This design was run with a modified .lib file in place of the original IHP SG13G2 PDK's. Gate delays, capacitances and power were changed (see the excerpt below), so these are not the results of the original IHP SG13G2. The PDK's .lef, .gds and wire RC files are unchanged.

$ cat config.mk
export PLATFORM = ihp-sg13g2
export DESIGN_NAME = light_timer_flat
export DESIGN_NICKNAME = d
export VERILOG_FILES = /design/src/rtl/light_timer_if.sv /design/src/rtl/light_timer.sv /design/src/flat_wrapper.sv
export SDC_FILE = /design/constraint.sdc
export NUM_CORES = 1
export LEC_CHECK = 0
export ABC_AREA = 1
export BUFFER_PORTS_ARGS = -buffer_cell sg13g2_buf_2
export CAP_MARGIN = 20
export CORE_ASPECT_RATIO = 1.2
export CORE_MARGIN = 20
export CORE_UTILIZATION = 60
export CTS_BUF_LIST = sg13g2_buf_4
export DETAILED_ROUTE_END_ITERATION = 10
export GPL_TIMING_DRIVEN = 0
export LIB_FILES = /design/modified/sg13g2_stdcell_typ_1p20V_25C.lib
export PLACE_DENSITY = 0.84
export SYNTH_ARGS = -nofsm -noshare
export SYNTH_HDL_FRONTEND = slang
export SYNTH_SLANG_ARGS = --single-unit
export TNS_END_PERCENT = 100
$ cat constraint.sdc
create_clock -name clk -period 2.38 [get_ports clk]
set_input_delay 0.238 -clock clk [delete_from_list [all_inputs] [get_ports clk]]
set_output_delay 0.238 -clock clk [all_outputs]
set_load 0.05 [all_outputs]
$ cat src/rtl/light_timer_if.sv
// Bus between the light controller (master) and light_timer (slave), plus the
// timer's FSM state exported for debug.
interface light_timer_if #(
  parameter int LIGHT_STATE_WIDTH = 3,
  parameter int CNT_WIDTH         = 8
);
  // No valid/ready pairs on this bus: en and light_cnt_init are levels sampled
  // on every rising clk edge, cfg_wr is a single-cycle write strobe qualifying
  // cfg_sel/cfg_data, and cfg_err, last_cnt and tick are one-cycle pulses that
  // the master must observe in the cycle they are high (no back-pressure).
  logic                         en;
  logic [LIGHT_STATE_WIDTH-1:0] light_cnt_init;
  logic                         cfg_wr;
  logic [1:0]                   cfg_sel;
  logic [CNT_WIDTH-1:0]         cfg_data;
  logic                         cfg_err;
  logic                         last_cnt;
  logic [CNT_WIDTH-1:0]         cnt_value;
  logic                         tick;
  logic [1:0]                   state;

  modport master (
    output en, light_cnt_init, cfg_wr, cfg_sel, cfg_data,
    input  cfg_err, last_cnt, cnt_value, tick, state
  );

  modport slave (
    input  en, light_cnt_init, cfg_wr, cfg_sel, cfg_data,
    output cfg_err, last_cnt, cnt_value, tick, state
  );
endinterface

$ cat src/rtl/light_timer.sv
// Per-light interval timer: prescaled countdown of the active light's duration,
// end-of-interval pulse, and run-time reconfigurable green/yellow/red durations.
module light_timer #(
  parameter int LIGHT_STATE_WIDTH = 3,
  parameter int CNT_WIDTH         = 8,
  parameter int TICK_DIV          = 50000000,
  parameter int GREEN_TIME        = 30,
  parameter int YELLOW_TIME       = 3,
  parameter int RED_TIME          = 27
) (
  input logic          clk,
  input logic          rst,
  light_timer_if.slave bus
);
  localparam int PW = $clog2(TICK_DIV);
  localparam logic [PW-1:0]                PRESC_LAST = PW'(TICK_DIV - 1);
  localparam logic [PW-1:0]                PRESC_ONE  = PW'(1);
  localparam logic [CNT_WIDTH-1:0]         CNT_ONE    = CNT_WIDTH'(1);
  localparam logic [LIGHT_STATE_WIDTH-1:0] INIT_G     = LIGHT_STATE_WIDTH'(1);
  localparam logic [LIGHT_STATE_WIDTH-1:0] INIT_Y     = LIGHT_STATE_WIDTH'(2);
  localparam logic [LIGHT_STATE_WIDTH-1:0] INIT_R     = LIGHT_STATE_WIDTH'(4);

  typedef enum logic [1:0] {
    IDLE   = 2'd0,
    RUN    = 2'd1,
    EXPIRE = 2'd2,
    HOLD   = 2'd3
  } state_t;

  state_t               state;
  logic [PW-1:0]        presc;
  logic [CNT_WIDTH-1:0] cnt;
  logic [CNT_WIDTH-1:0] dur_g;
  logic [CNT_WIDTH-1:0] dur_y;
  logic [CNT_WIDTH-1:0] dur_r;
  logic                 cfg_err_q;

  logic                 init_ok;
  logic [CNT_WIDTH-1:0] init_dur;
  logic                 tick_now;
  logic                 cfg_bad;

  // Only an exact one-hot request selects a duration; anything else is ignored.
  always_comb begin
    init_ok  = 1'b0;
    init_dur = '0;
    if (bus.light_cnt_init == INIT_G) begin
      init_ok  = 1'b1;
      init_dur = dur_g;
    end else if (bus.light_cnt_init == INIT_Y) begin
      init_ok  = 1'b1;
      init_dur = dur_y;
    end else if (bus.light_cnt_init == INIT_R) begin
      init_ok  = 1'b1;
      init_dur = dur_r;
    end
  end

  assign tick_now = (state == RUN) && (presc == PRESC_LAST);
  assign cfg_bad  = bus.cfg_wr && ((bus.cfg_sel == 2'd3) || (bus.cfg_data == '0));

  always_ff @(posedge clk or posedge rst) begin
    if (rst) begin
      state <= IDLE;
      cnt   <= '0;
      presc <= '0;
    end else if (!bus.en) begin
      state <= IDLE;
      cnt   <= '0;
      presc <= '0;
    end else begin
      case (state)
        IDLE: begin
          cnt   <= dur_g;
          presc <= '0;
          state <= RUN;
        end
        RUN: begin
          if (init_ok) begin
            cnt   <= init_dur;
            presc <= '0;
          end else if (tick_now) begin
            presc <= '0;
            // Saturate at zero; the final tick ends the interval.
            if (cnt <= CNT_ONE) begin
              cnt   <= '0;
              state <= EXPIRE;
            end else begin
              cnt <= cnt - CNT_ONE;
            end
          end else begin
            presc <= presc + PRESC_ONE;
          end
        end
        EXPIRE, HOLD: begin
          if (init_ok) begin
            cnt   <= init_dur;
            presc <= '0;
            state <= RUN;
          end else begin
            state <= HOLD;
          end
        end
        default: state <= IDLE;
      endcase
    end
  end

  // Durations change only here; a running countdown keeps its own copy in cnt.
  always_ff @(posedge clk or posedge rst) begin
    if (rst) begin
      dur_g     <= CNT_WIDTH'(GREEN_TIME);
      dur_y     <= CNT_WIDTH'(YELLOW_TIME);
      dur_r     <= CNT_WIDTH'(RED_TIME);
      cfg_err_q <= 1'b0;
    end else begin
      cfg_err_q <= cfg_bad;
      if (bus.cfg_wr && !cfg_bad) begin
        case (bus.cfg_sel)
          2'd0:    dur_g <= bus.cfg_data;
          2'd1:    dur_y <= bus.cfg_data;
          2'd2:    dur_r <= bus.cfg_data;
          default: ;
        endcase
      end
    end
  end

  assign bus.cfg_err   = cfg_err_q;
  assign bus.last_cnt  = (state == EXPIRE);
  assign bus.cnt_value = cnt;
  assign bus.tick      = tick_now;
  assign bus.state     = state;
endmodule

$ cat src/flat_wrapper.sv
// flat-port wrapper written by rule: the top's interface ports become plain ports
module light_timer_flat 
#(
  parameter int LIGHT_STATE_WIDTH = 3,
  parameter int CNT_WIDTH         = 8,
  parameter int TICK_DIV          = 50000000,
  parameter int GREEN_TIME        = 30,
  parameter int YELLOW_TIME       = 3,
  parameter int RED_TIME          = 27
)
  (clk, rst, bus_en, bus_light_cnt_init, bus_cfg_wr, bus_cfg_sel, bus_cfg_data, bus_cfg_err, bus_last_cnt, bus_cnt_value, bus_tick, bus_state);
  light_timer_if #(.LIGHT_STATE_WIDTH(LIGHT_STATE_WIDTH), .CNT_WIDTH(CNT_WIDTH)) bus_i ();
  input logic clk;
  input logic rst;
  input wire logic [$bits(bus_i.en)-1:0] bus_en;
  input wire logic [$bits(bus_i.light_cnt_init)-1:0] bus_light_cnt_init;
  input wire logic [$bits(bus_i.cfg_wr)-1:0] bus_cfg_wr;
  input wire logic [$bits(bus_i.cfg_sel)-1:0] bus_cfg_sel;
  input wire logic [$bits(bus_i.cfg_data)-1:0] bus_cfg_data;
  output wire logic [$bits(bus_i.cfg_err)-1:0] bus_cfg_err;
  output wire logic [$bits(bus_i.last_cnt)-1:0] bus_last_cnt;
  output wire logic [$bits(bus_i.cnt_value)-1:0] bus_cnt_value;
  output wire logic [$bits(bus_i.tick)-1:0] bus_tick;
  output wire logic [$bits(bus_i.state)-1:0] bus_state;
  assign bus_i.en = bus_en;
  assign bus_i.light_cnt_init = bus_light_cnt_init;
  assign bus_i.cfg_wr = bus_cfg_wr;
  assign bus_i.cfg_sel = bus_cfg_sel;
  assign bus_i.cfg_data = bus_cfg_data;
  assign bus_cfg_err = bus_i.cfg_err;
  assign bus_last_cnt = bus_i.last_cnt;
  assign bus_cnt_value = bus_i.cnt_value;
  assign bus_tick = bus_i.tick;
  assign bus_state = bus_i.state;
  light_timer #(.LIGHT_STATE_WIDTH(LIGHT_STATE_WIDTH), .CNT_WIDTH(CNT_WIDTH), .TICK_DIV(TICK_DIV), .GREEN_TIME(GREEN_TIME), .YELLOW_TIME(YELLOW_TIME), .RED_TIME(RED_TIME)) u_core (.clk(clk), .rst(rst), .bus(bus_i));
endmodule
$ cat ihp-sg13g2_excerpts/config.mk
# From ihp-sg13g2/config.mk (excerpt)
# A value set with ?= is a default, which the design's own settings replace.
export DONT_USE_CELLS += \
sg13g2_lgcp_1 \
sg13g2_sighold \
sg13g2_slgcp_1 \
sg13g2_dfrbp_2
export CORE_MARGIN ?= 17.5
export PLACE_DENSITY ?= 0.65
export MIN_ROUTING_LAYER    ?= Metal2
export MAX_ROUTING_LAYER    ?= Metal5
$ cat ihp-sg13g2_excerpts/tech.lef
# From ihp-sg13g2/lef/sg13g2_tech.lef (excerpt)
LAYER Metal1
  TYPE ROUTING ;
  DIRECTION HORIZONTAL ;
  PITCH 0.42 ;
  WIDTH 0.16 ;
END Metal1
LAYER Metal2
  TYPE ROUTING ;
  DIRECTION VERTICAL ;
  PITCH 0.48 ;
  WIDTH 0.20 ;
END Metal2
LAYER Metal3
  TYPE ROUTING ;
  DIRECTION HORIZONTAL ;
  PITCH 0.42 ;
  WIDTH 0.20 ;
END Metal3
LAYER Metal4
  TYPE ROUTING ;
  DIRECTION VERTICAL ;
  PITCH 0.48 ;
  WIDTH 0.20 ;
END Metal4
LAYER Metal5
  TYPE ROUTING ;
  DIRECTION HORIZONTAL ;
  PITCH 0.42 ;
  WIDTH 0.20 ;
END Metal5
# From ihp-sg13g2/lef/sg13g2_stdcell.lef (excerpt)
SITE CoreSite
  CLASS CORE ;
  SIZE 0.48 BY 3.78 ;
END CoreSite
$ cat ihp-sg13g2_excerpts/setRC.tcl
# From ihp-sg13g2/setRC.tcl (excerpt)
# Resistance in kohm and capacitance in pF, per um of wire. Final timing uses extracted values instead.
set_layer_rc -layer Metal2 -resistance 2.53519E-03 -capacitance 1.69121E-04
set_layer_rc -layer Metal3 -resistance 1.54329E-03 -capacitance 1.82832E-04
set_layer_rc -layer Metal4 -resistance 6.31424E-04 -capacitance 1.66454E-04
set_layer_rc -layer Metal5 -resistance 6.84051E-04 -capacitance 8.57431E-05
set_wire_rc -signal -resistance 2.07259E-03 -capacitance 1.73072E-04
set_wire_rc -clock -resistance 2.48603E-03 -capacitance 1.44812E-04
$ cat ihp-sg13g2_excerpts/modified/cells.lib
/* Modified .lib (not the original IHP SG13G2 values) */
/* Excerpt of the modified library that the flow read. Cells: for some kinds of gate, the type with
   the most instances after synthesis. It also covers part of the worst setup path after layout.
   Delay tables are given for some arcs of that path, cut to the rows and columns near its slews and
   loads. Of an arc's conditions, only those that set its delay on the path are kept. Further tables
   are examples, with their first few index points only. Everything else is left out. */
/* /design/modified/sg13g2_stdcell_typ_1p20V_25C.lib (modified) */
library (sg13g2_stdcell_typ_1p20V_25C) {
  delay_model : table_lookup;
  capacitive_load_unit (1,pf);
  leakage_power_unit : "1pW";
  time_unit : "1ns";
  voltage_unit : "1V";
  nom_voltage : 1.2;
  power_lut_template (POWER_7x7ds1) {
    variable_1 : input_transition_time;
    variable_2 : total_output_net_capacitance;
  }
  lu_table_template (TIMING_DELAY_7x7ds1) {
    variable_1 : input_net_transition;
    variable_2 : total_output_net_capacitance;
  }
  power_lut_template (passive_POWER_7x1ds1) {
    variable_1 : input_transition_time;
  }
  cell (sg13g2_a21oi_1) {
    area : 9.072;
    cell_leakage_power : 91.5816;
    pin (Y) {
      direction : "output";
      function : "!((A1*A2)+B1)";
      timing () {
        related_pin : "A1";
        timing_sense : negative_unate;
        timing_type : combinational;
        cell_rise (TIMING_DELAY_7x7ds1) {
          index_1 ("0.0186, 0.0966");
          index_2 ("0.001, 0.0234");
          values ( \
            "0.0534776, 0.203721", \
            "0.0828185, 0.240725" \
          );
        }
      }
    }
    pin (A1) {
      direction : "input";
      capacitance : 0.00313448;
    }
    pin (A2) {
      direction : "input";
      capacitance : 0.00317147;
    }
    pin (B1) {
      direction : "input";
      capacitance : 0.00299342;
    }
  }
  cell (sg13g2_and2_1) {
    area : 9.072;
    cell_leakage_power : 173.389;
    pin (X) {
      direction : "output";
      function : "(A*B)";
      timing () {
        related_pin : "A";
        timing_sense : positive_unate;
        timing_type : combinational;
        cell_rise (TIMING_DELAY_7x7ds1) {
          index_1 ("0.0186, 0.0966, 0.174");
          index_2 ("0.001, 0.0234");
          values ( \
            "0.0895016, 0.182361", \
            "0.132958, 0.227131", \
            "0.161475, 0.256763" \
          );
        }
      }
    }
    pin (A) {
      direction : "input";
      capacitance : 0.00266969;
    }
    pin (B) {
      direction : "input";
      capacitance : 0.00266293;
    }
  }
  cell (sg13g2_buf_1) {
    area : 7.2576;
    cell_leakage_power : 90.4599;
    pin (X) {
      direction : "output";
      function : "A";
      timing () {
        related_pin : "A";
        timing_sense : positive_unate;
        timing_type : combinational;
        cell_fall (TIMING_DELAY_7x7ds1) {
          index_1 ("0.0186, 0.0966, 0.174");
          index_2 ("0.0234, 0.039");
          values ( \
            "0.110049, 0.145629", \
            "0.144979, 0.180627", \
            "0.166733, 0.202492" \
          );
        }
      }
    }
    pin (A) {
      direction : "input";
      capacitance : 0.00264817;
    }
  }
  cell (sg13g2_dfrbpq_1) {
    area : 48.9888;
    cell_leakage_power : 387.992;
    pin (Q) {
      direction : "output";
      function : "IQ";
      timing () {
        related_pin : "CLK";
        timing_sense : non_unate;
        timing_type : rising_edge;
        cell_rise (TIMING_DELAY_7x7ds1) {
          index_1 ("0.0186, 0.0966, 0.174");
          index_2 ("0.001, 0.0234");
          values ( \
            "0.26573, 0.376645", \
            "0.329601, 0.441493", \
            "0.373238, 0.484925" \
          );
        }
      }
    }
    pin (CLK) {
      direction : "input";
      capacitance : 0.00224344;
      internal_power () {
        rise_power (passive_POWER_7x1ds1) {
          index_1 ("0.0186, 0.0966, 0.174");
          values ( \
            "0.0143608, 0.0138587, 0.013893" \
          );
        }
      }
    }
    pin (D) {
      direction : "input";
      capacitance : 0.00114989;
    }
    pin (RESET_B) {
      direction : "input";
      capacitance : 0.00412019;
    }
    ff (IQ,IQN) {
      clear : "RESET_B'";
      clocked_on : "CLK";
      next_state : "D";
    }
  }
  cell (sg13g2_inv_1) {
    area : 5.4432;
    cell_leakage_power : 44.7323;
    pin (Y) {
      direction : "output";
      function : "!(A)";
      timing () {
        related_pin : "A";
        timing_sense : negative_unate;
        timing_type : combinational;
        cell_fall (TIMING_DELAY_7x7ds1) {
          index_1 ("0.174, 0.3294");
          index_2 ("0.001, 0.0234");
          values ( \
            "0.0539353, 0.162528", \
            "0.0684459, 0.217039" \
          );
        }
      }
    }
    pin (A) {
      direction : "input";
      capacitance : 0.00229396;
    }
  }
  cell (sg13g2_mux2_1) {
    area : 18.144;
    cell_leakage_power : 216.778;
    pin (X) {
      direction : "output";
      function : "(!S*A0)+(S*A1)";
      timing () {
        related_pin : "A0";
        timing_sense : positive_unate;
        timing_type : combinational;
        cell_rise (TIMING_DELAY_7x7ds1) {
          index_1 ("0.0186, 0.0966, 0.174");
          index_2 ("0.001, 0.0234, 0.039");
          values ( \
            "0.0800954, 0.151691, 0.196694", \
            "0.1161, 0.188033, 0.233133", \
            "0.1406, 0.213439, 0.258684" \
          );
        }
      }
    }
    pin (A0) {
      direction : "input";
      capacitance : 0.00316983;
    }
    pin (A1) {
      direction : "input";
      capacitance : 0.00328846;
    }
    pin (S) {
      direction : "input";
      capacitance : 0.00575735;
    }
  }
  cell (sg13g2_nand2_1) {
    area : 7.2576;
    cell_leakage_power : 69.8712;
    pin (Y) {
      direction : "output";
      function : "!(A*B)";
      timing () {
        related_pin : "A";
        timing_sense : negative_unate;
        timing_type : combinational;
        cell_rise (TIMING_DELAY_7x7ds1) {
          index_1 ("0.0966, 0.174, 0.3294");
          index_2 ("0.001, 0.0234");
          values ( \
            "0.0659955, 0.195565", \
            "0.0818107, 0.246595", \
            "0.101676, 0.325684" \
          );
        }
      }
      internal_power () {
        related_pin : "B";
        rise_power (POWER_7x7ds1) {
          index_1 ("0.0186, 0.0966");
          index_2 ("0.001, 0.0234");
          values ( \
            "0.00328004, 0.00352812", \
            "0.00302352, 0.00329922" \
          );
        }
      }
    }
    pin (A) {
      direction : "input";
      capacitance : 0.00277049;
    }
    pin (B) {
      direction : "input";
      capacitance : 0.002859;
    }
  }
  cell (sg13g2_nor2_1) {
    area : 7.2576;
    cell_leakage_power : 95.362;
    pin (Y) {
      direction : "output";
      function : "!(A+B)";
      internal_power () {
        related_pin : "B";
        rise_power (POWER_7x7ds1) {
          index_1 ("0.0186, 0.0966, 0.174");
          index_2 ("0.001, 0.0234");
          values ( \
            "0.00208262, 0.00247215", \
            "0.00200484, 0.002236", \
            "0.00214851, 0.00221537" \
          );
        }
      }
    }
    pin (A) {
      direction : "input";
      capacitance : 0.00258458;
    }
    pin (B) {
      direction : "input";
      capacitance : 0.0024812;
    }
  }
  cell (sg13g2_nor2_2) {
    area : 10.8864;
    pin (Y) {
      direction : "output";
      function : "!(A+B)";
      timing () {
        related_pin : "A";
        timing_sense : negative_unate;
        timing_type : combinational;
        cell_rise (TIMING_DELAY_7x7ds1) {
          index_1 ("0.0186, 0.0966, 0.174");
          index_2 ("0.001, 0.0234");
          values ( \
            "0.0626374, 0.168863", \
            "0.0997377, 0.217668", \
            "0.118599, 0.255561" \
          );
        }
      }
    }
    pin (A) {
      direction : "input";
      capacitance : 0.00493282;
    }
    pin (B) {
      direction : "input";
      capacitance : 0.00476367;
    }
  }
  cell (sg13g2_o21ai_1) {
    area : 9.072;
    cell_leakage_power : 100.046;
    pin (Y) {
      direction : "output";
      function : "!((A1+A2)*B1)";
      timing () {
        related_pin : "B1";
        timing_sense : negative_unate;
        timing_type : combinational;
        when : "(!A1 * A2)";
        cell_fall (TIMING_DELAY_7x7ds1) {
          index_1 ("0.0186, 0.0966");
          index_2 ("0.001, 0.0234");
          values ( \
            "0.0360284, 0.147997", \
            "0.0605561, 0.194588" \
          );
        }
      }
    }
    pin (A1) {
      direction : "input";
      capacitance : 0.0028321;
    }
    pin (A2) {
      direction : "input";
      capacitance : 0.0028061;
    }
    pin (B1) {
      direction : "input";
      capacitance : 0.00269609;
    }
  }
  cell (sg13g2_or2_1) {
    area : 9.072;
    cell_leakage_power : 137.874;
    pin (X) {
      direction : "output";
      function : "(A+B)";
      timing () {
        related_pin : "A";
        timing_sense : positive_unate;
        timing_type : combinational;
        cell_rise (TIMING_DELAY_7x7ds1) {
          index_1 ("0.0186, 0.0966, 0.174");
          index_2 ("0.001, 0.0234");
          values ( \
            "0.0653854, 0.141916", \
            "0.108495, 0.185632", \
            "0.136297, 0.214442" \
          );
        }
      }
    }
    pin (A) {
      direction : "input";
      capacitance : 0.00237;
    }
    pin (B) {
      direction : "input";
      capacitance : 0.00220524;
    }
  }
  cell (sg13g2_xor2_1) {
    area : 14.5152;
    cell_leakage_power : 242.11;
    pin (X) {
      direction : "output";
      function : "(A^B)";
      timing () {
        related_pin : "A";
        timing_sense : non_unate;
        timing_type : combinational;
        cell_rise (TIMING_DELAY_7x7ds1) {
          index_1 ("0.0186, 0.0966");
          index_2 ("0.001, 0.0234");
          values ( \
            "0.0651861, 0.21164", \
            "0.096947, 0.248381" \
          );
        }
      }
    }
    pin (A) {
      direction : "input";
      capacitance : 0.00511329;
    }
    pin (B) {
      direction : "input";
      capacitance : 0.00457069;
    }
  }
}
The following results are with the modified .lib, not the original.
==> Cells and area after synthesis, for the excerpt's cell types <==
{ "synth_cells_by_type": {"columns": ["cell_type", "n", "total_area_um2"], "rows": [
  ["dfrbpq_1", 61, 2988.3],
  ["inv_1", 57, 310.3],
  ["nor2_1", 50, 362.9],
  ["nand2_1", 44, 319.3],
  ["o21ai_1", 34, 308.4],
  ["a21oi_1", 27, 244.9],
  ["mux2_1", 9, 163.3],
  ["nor2_2", 4, 43.5],
  ["and2_1", 4, 36.3],
  ["buf_1", 4, 29.0],
  ["xor2_1", 3, 43.5],
  ["or2_1", 1, 9.1],
  ["types not in the excerpt (14)", 69, 725.5],
  ["total", 367, 5584.4]
]} }

==> Cell delays on the worst setup path of the routed design <==
Loads are pin plus wire capacitance. Wire resistance can move a delay away from a plain table lookup.
{ "layout_launch": {"kind": "reg2reg", "launch_clk_at_ns": 0.2865} }
{ "layout_arcs": {"columns": ["cell_type", "arc", "edges", "input_wire_delay_ns", "input_slew_ns", "load_cap_pF", "arc_delay_ns", "t_out_ns"], "rows": [
  ["dfrbpq_1", "CLK -> Q", "rise -> rise", 0.0000, 0.0368, 0.0137, 0.3433, 0.6298],
  ["nand2_1", "B -> Y", "rise -> fall", 0.0002, 0.1089, 0.0089, 0.1508, 0.7807],
  ["nor2_1", "B -> Y", "fall -> rise", 0.0001, 0.1035, 0.0041, 0.1267, 0.9075],
  ["nand3_1", "A -> Y", "rise -> fall", 0.0000, 0.1053, 0.0072, 0.1706, 1.0782],
  ["nor3_1", "C -> Y", "fall -> rise", 0.0001, 0.1397, 0.0047, 0.1978, 1.2762],
  ["inv_1", "A -> Y", "rise -> fall", 0.0000, 0.1790, 0.0102, 0.0996, 1.3758],
  ["nor2_1", "B -> Y", "fall -> rise", 0.0000, 0.0712, 0.0094, 0.1649, 1.5407],
  ["nor2_2", "A -> Y", "rise -> fall", 0.0002, 0.1580, 0.0120, 0.1376, 1.6784],
  ["nor2_2", "A -> Y", "fall -> rise", 0.0002, 0.0868, 0.0178, 0.1823, 1.8609],
  ["inv_2", "A -> Y", "rise -> fall", 0.0003, 0.1652, 0.0202, 0.0921, 1.9533],
  ["buf_2", "A -> X", "fall -> fall", 0.0001, 0.0672, 0.0141, 0.1034, 2.0569],
  ["buf_1", "A -> X", "fall -> fall", 0.0001, 0.0355, 0.0385, 0.1518, 2.2087],
  ["nand2_1", "A -> Y", "fall -> rise", 0.0004, 0.1265, 0.0039, 0.0908, 2.3000],
  ["o21ai_1", "B1 -> Y", "rise -> fall", 0.0000, 0.0767, 0.0024, 0.0622, 2.3622]
]} }
{ "layout_path_end": {"arrival_time_ns": 2.3622, "required_time_ns": 2.4623, "setup_slack_ns": 0.1001} }

The following results are with the modified .lib, not the original.
==> metrics <==
maximum number of pins on one net before global-route repair 17; status finished with violations; Max-cap violations 0; dpl ws -390 ps; CTS root buf buf_4; WP buf/inv 4; fin crit share 95.8%; hold_buf cts 0; number of global-route vias before repair 2605; area of the multi-input gates 2270 sq um; Initial Util 62.3%; DRC viols 0; final worst path period need 2280 ps; Vias 2698; Worst path slowest cell dfrbpq_1; die area 18700 sq um; fraction of layout cells with a size suffix above 1 16.5%; fin. max-slew vios 0; CTS clock-pin slew for the worst setup and hold paths 40 ps; Std-Cell Rows 27; leak pwr 200 nW; Tightest Pin Transition 488 ps; Cells after Synth 367; Register Area 2990 sq um; critical path startpoint category register; critical-path cell list nand2_1, nor2_1, nand3_1, nor3_1, inv_1, nor2_1, nor2_2, nor2_2, inv_2, buf_2, buf_1, nand2_1, o21ai_1; pwr dens 447 nW/um^2; Crit path required time 2460 ps; final worst setup slack 100 ps; Total GRT Usage 7.75%; crit-path leading delay family simple AND/OR/NAND/NOR gates; clk_skew 5.29 ps; HP Class in -> reg; drt pass-1 iters 4; Tapcells 0; commonest non-fill, non-tap cells in the layout inv_1 (59), dfrbpq_1 (59), nor2_1 (47), nand2_1 (43), o21ai_1 (34); I/O pin count 30; Worst Path Arrival 2360 ps; GRT overflow 0; post-synthesis average cell area 15.2 sq um; post-synth cell types 26; initial antenna violation count 0; Port Buffers 29; area grow syn2layout 13.5%; Die X 128 um; number of buffers created by CTS 17; # clock sinks 61; Hold Violations, Final 0; fillers 415; critical path class reg -> reg; crit-path max FO 8; post-route insts no fill 442; pins over their fanout limit 1; CTS tree done; Ys Warns 1; Routed WL 10200 um; Final ANT Viol Nets 0; Post-Syn Nets 384; first-pass GRT wire length 16000 um; failing checks fanout limit; dpl cells 410; Clock Tree Buf Depth 2; diode count 0; Critical Path Sink Type register; Die Y 146 um; post-route design area 6340 sq um; Avg Vias per Cell 6.10; FF+latch count, synth 61; Seq/Total Area, Yosys 53.5%; post-synthesis cell area 5580 sq um; hpwl dp 7620 um; setup violators final 0; Std-Cell Core Area 8960 sq um; slew margin rel. 80.5%; Routed WL per cell 23.2 um; fmax 439 MHz; htree depth 4; GPL Wtd Cong 0.481; nets 458; Placement Cell Area 5960 sq um; slowest stage delay, CP 340 ps; VDD IR-drop max 3.86 mV; drt initial violations 173; Skew-Pair Late Insertion Delay 290 ps
[final cells by class]
| cell class | count | area share (%) |
|---|---|---|
| Sequential cell | 61 | 47.2 |
| Clock inverter | 3 | 0.258 |
| Multi-Input combinational cell | 243 | 35.7 |
| Clock buffer | 17 | 3.89 |
| Inverter | 58 | 5.04 |
| Timing Repair Buffer | 55 | 7.30 |
| Buffer | 5 | 0.601 |
[kinds of logic (layout without fill, tap and decap cells)]
| logic type | count (synthesis) | in the layout | synth area share [%] |
|---|---|---|---|
| DFF | 61 | 61 | 53.5 |
| and+or+nand+nor | 154 | 154 | 22.9 |
| muxes | 9 | 9 | 2.92 |
| AOI/OAI and AO/OA | 76 | 76 | 13.3 |
| xor gates and xnor gates | 4 | 4 | 1.04 |
| buffers and inverters | 63 | 138 | 6.37 |
[sequential cells by signal, indices dropped and copies added (netlist names)]
name,flops
u_core.bus.cnt_value,8
u_core.presc,26
u_core.dur_y,8
u_core.dur_r,8
u_core.bus.cfg_err,1
u_core.dur_g,8
u_core.bus.state,2
[layer usage]
metal	vias up	wire, um	GRT usage (%)
Metal3	70	3730	10.4
Metal2	1222	6030	21.9
Metal4	5	440	0
Metal1	1401	-	-
Metal5	-	41	0
[cells in the mapped netlist (all sizes together)]
cell type | count | area share, %
nor2 | 54 | 7.3
nor3 | 13 | 2.4
xnor2 | 1 | 0.26
a21oi | 27 | 4.4
o21ai | 34 | 5.5
and3 | 2 | 0.45
a22oi | 8 | 1.6
dfrbpq | 61 | 54
nand3 | 13 | 2.1
xor2 | 3 | 0.78
inv | 58 | 5.7
a221oi | 7 | 1.8
nor4 | 3 | 0.58
and2 | 4 | 0.65
nand2b | 6 | 0.97
nand2 | 49 | 6.7
or2 | 1 | 0.16
nor2b | 9 | 1.6
mux2 | 9 | 2.9
buf | 5 | 0.68
[stage by stage]
| stage | hold slack (ps) | total power (W) | TNS [ps] | utilization (%) |
|---|---|---|---|---|
| 2_1_floorplan | 345 | 0.00223 | 0 | - |
| 3_3_place_gp | 434 | 0.00230 | -3480 | 65.3 |
| 3_5_place_dp | 440 | 0.00232 | -4770 | 66.4 |
| 4_1_cts | 121 | 0.00284 | 0 | 69.7 |
| 5_1_grt | 108 | 0.00293 | -557 | 70.7 |
| 6_report | 143 | 0.00284 | 0 | 70.7 |
[power by group]
group	switching, W	internal, W
logic	0.000160	0.000145
clock network	0.000220	0.000309
registers	0.0000431	0.00196
total	0.000423	0.00241
[path summary, 6_finish.rpt]
| check | from | cells after the start | slack [ps] | end |
|---|---|---|---|---|
| setup / recovery | u_core.presc[19] | 13 | 100 | u_core.bus.cnt_value[1] |
| hold / removal | bus_cfg_data[1] | 2 | 140 | u_core.dur_r[1] |
| setup reg to reg | u_core.presc[19] | 13 | 100 | u_core.bus.cnt_value[1] |
| hold reg to reg | u_core.dur_y[0] | 2 | 470 | u_core.dur_y[0] |
| max in group asynchronous | rst | 5 | 1360 | u_core.dur_g[5] |
| min in group asynchronous | rst | 3 | 480 | u_core.bus.cnt_value[5] |
[what timing repair did]
item,in CTS,in global routing
setup buffers,2,10
gates resized for setup,3,5
pin swaps,2,5
setup endpoints to repair,14,18
gates cloned,0,0
Power figures use the tool's default switching activity.
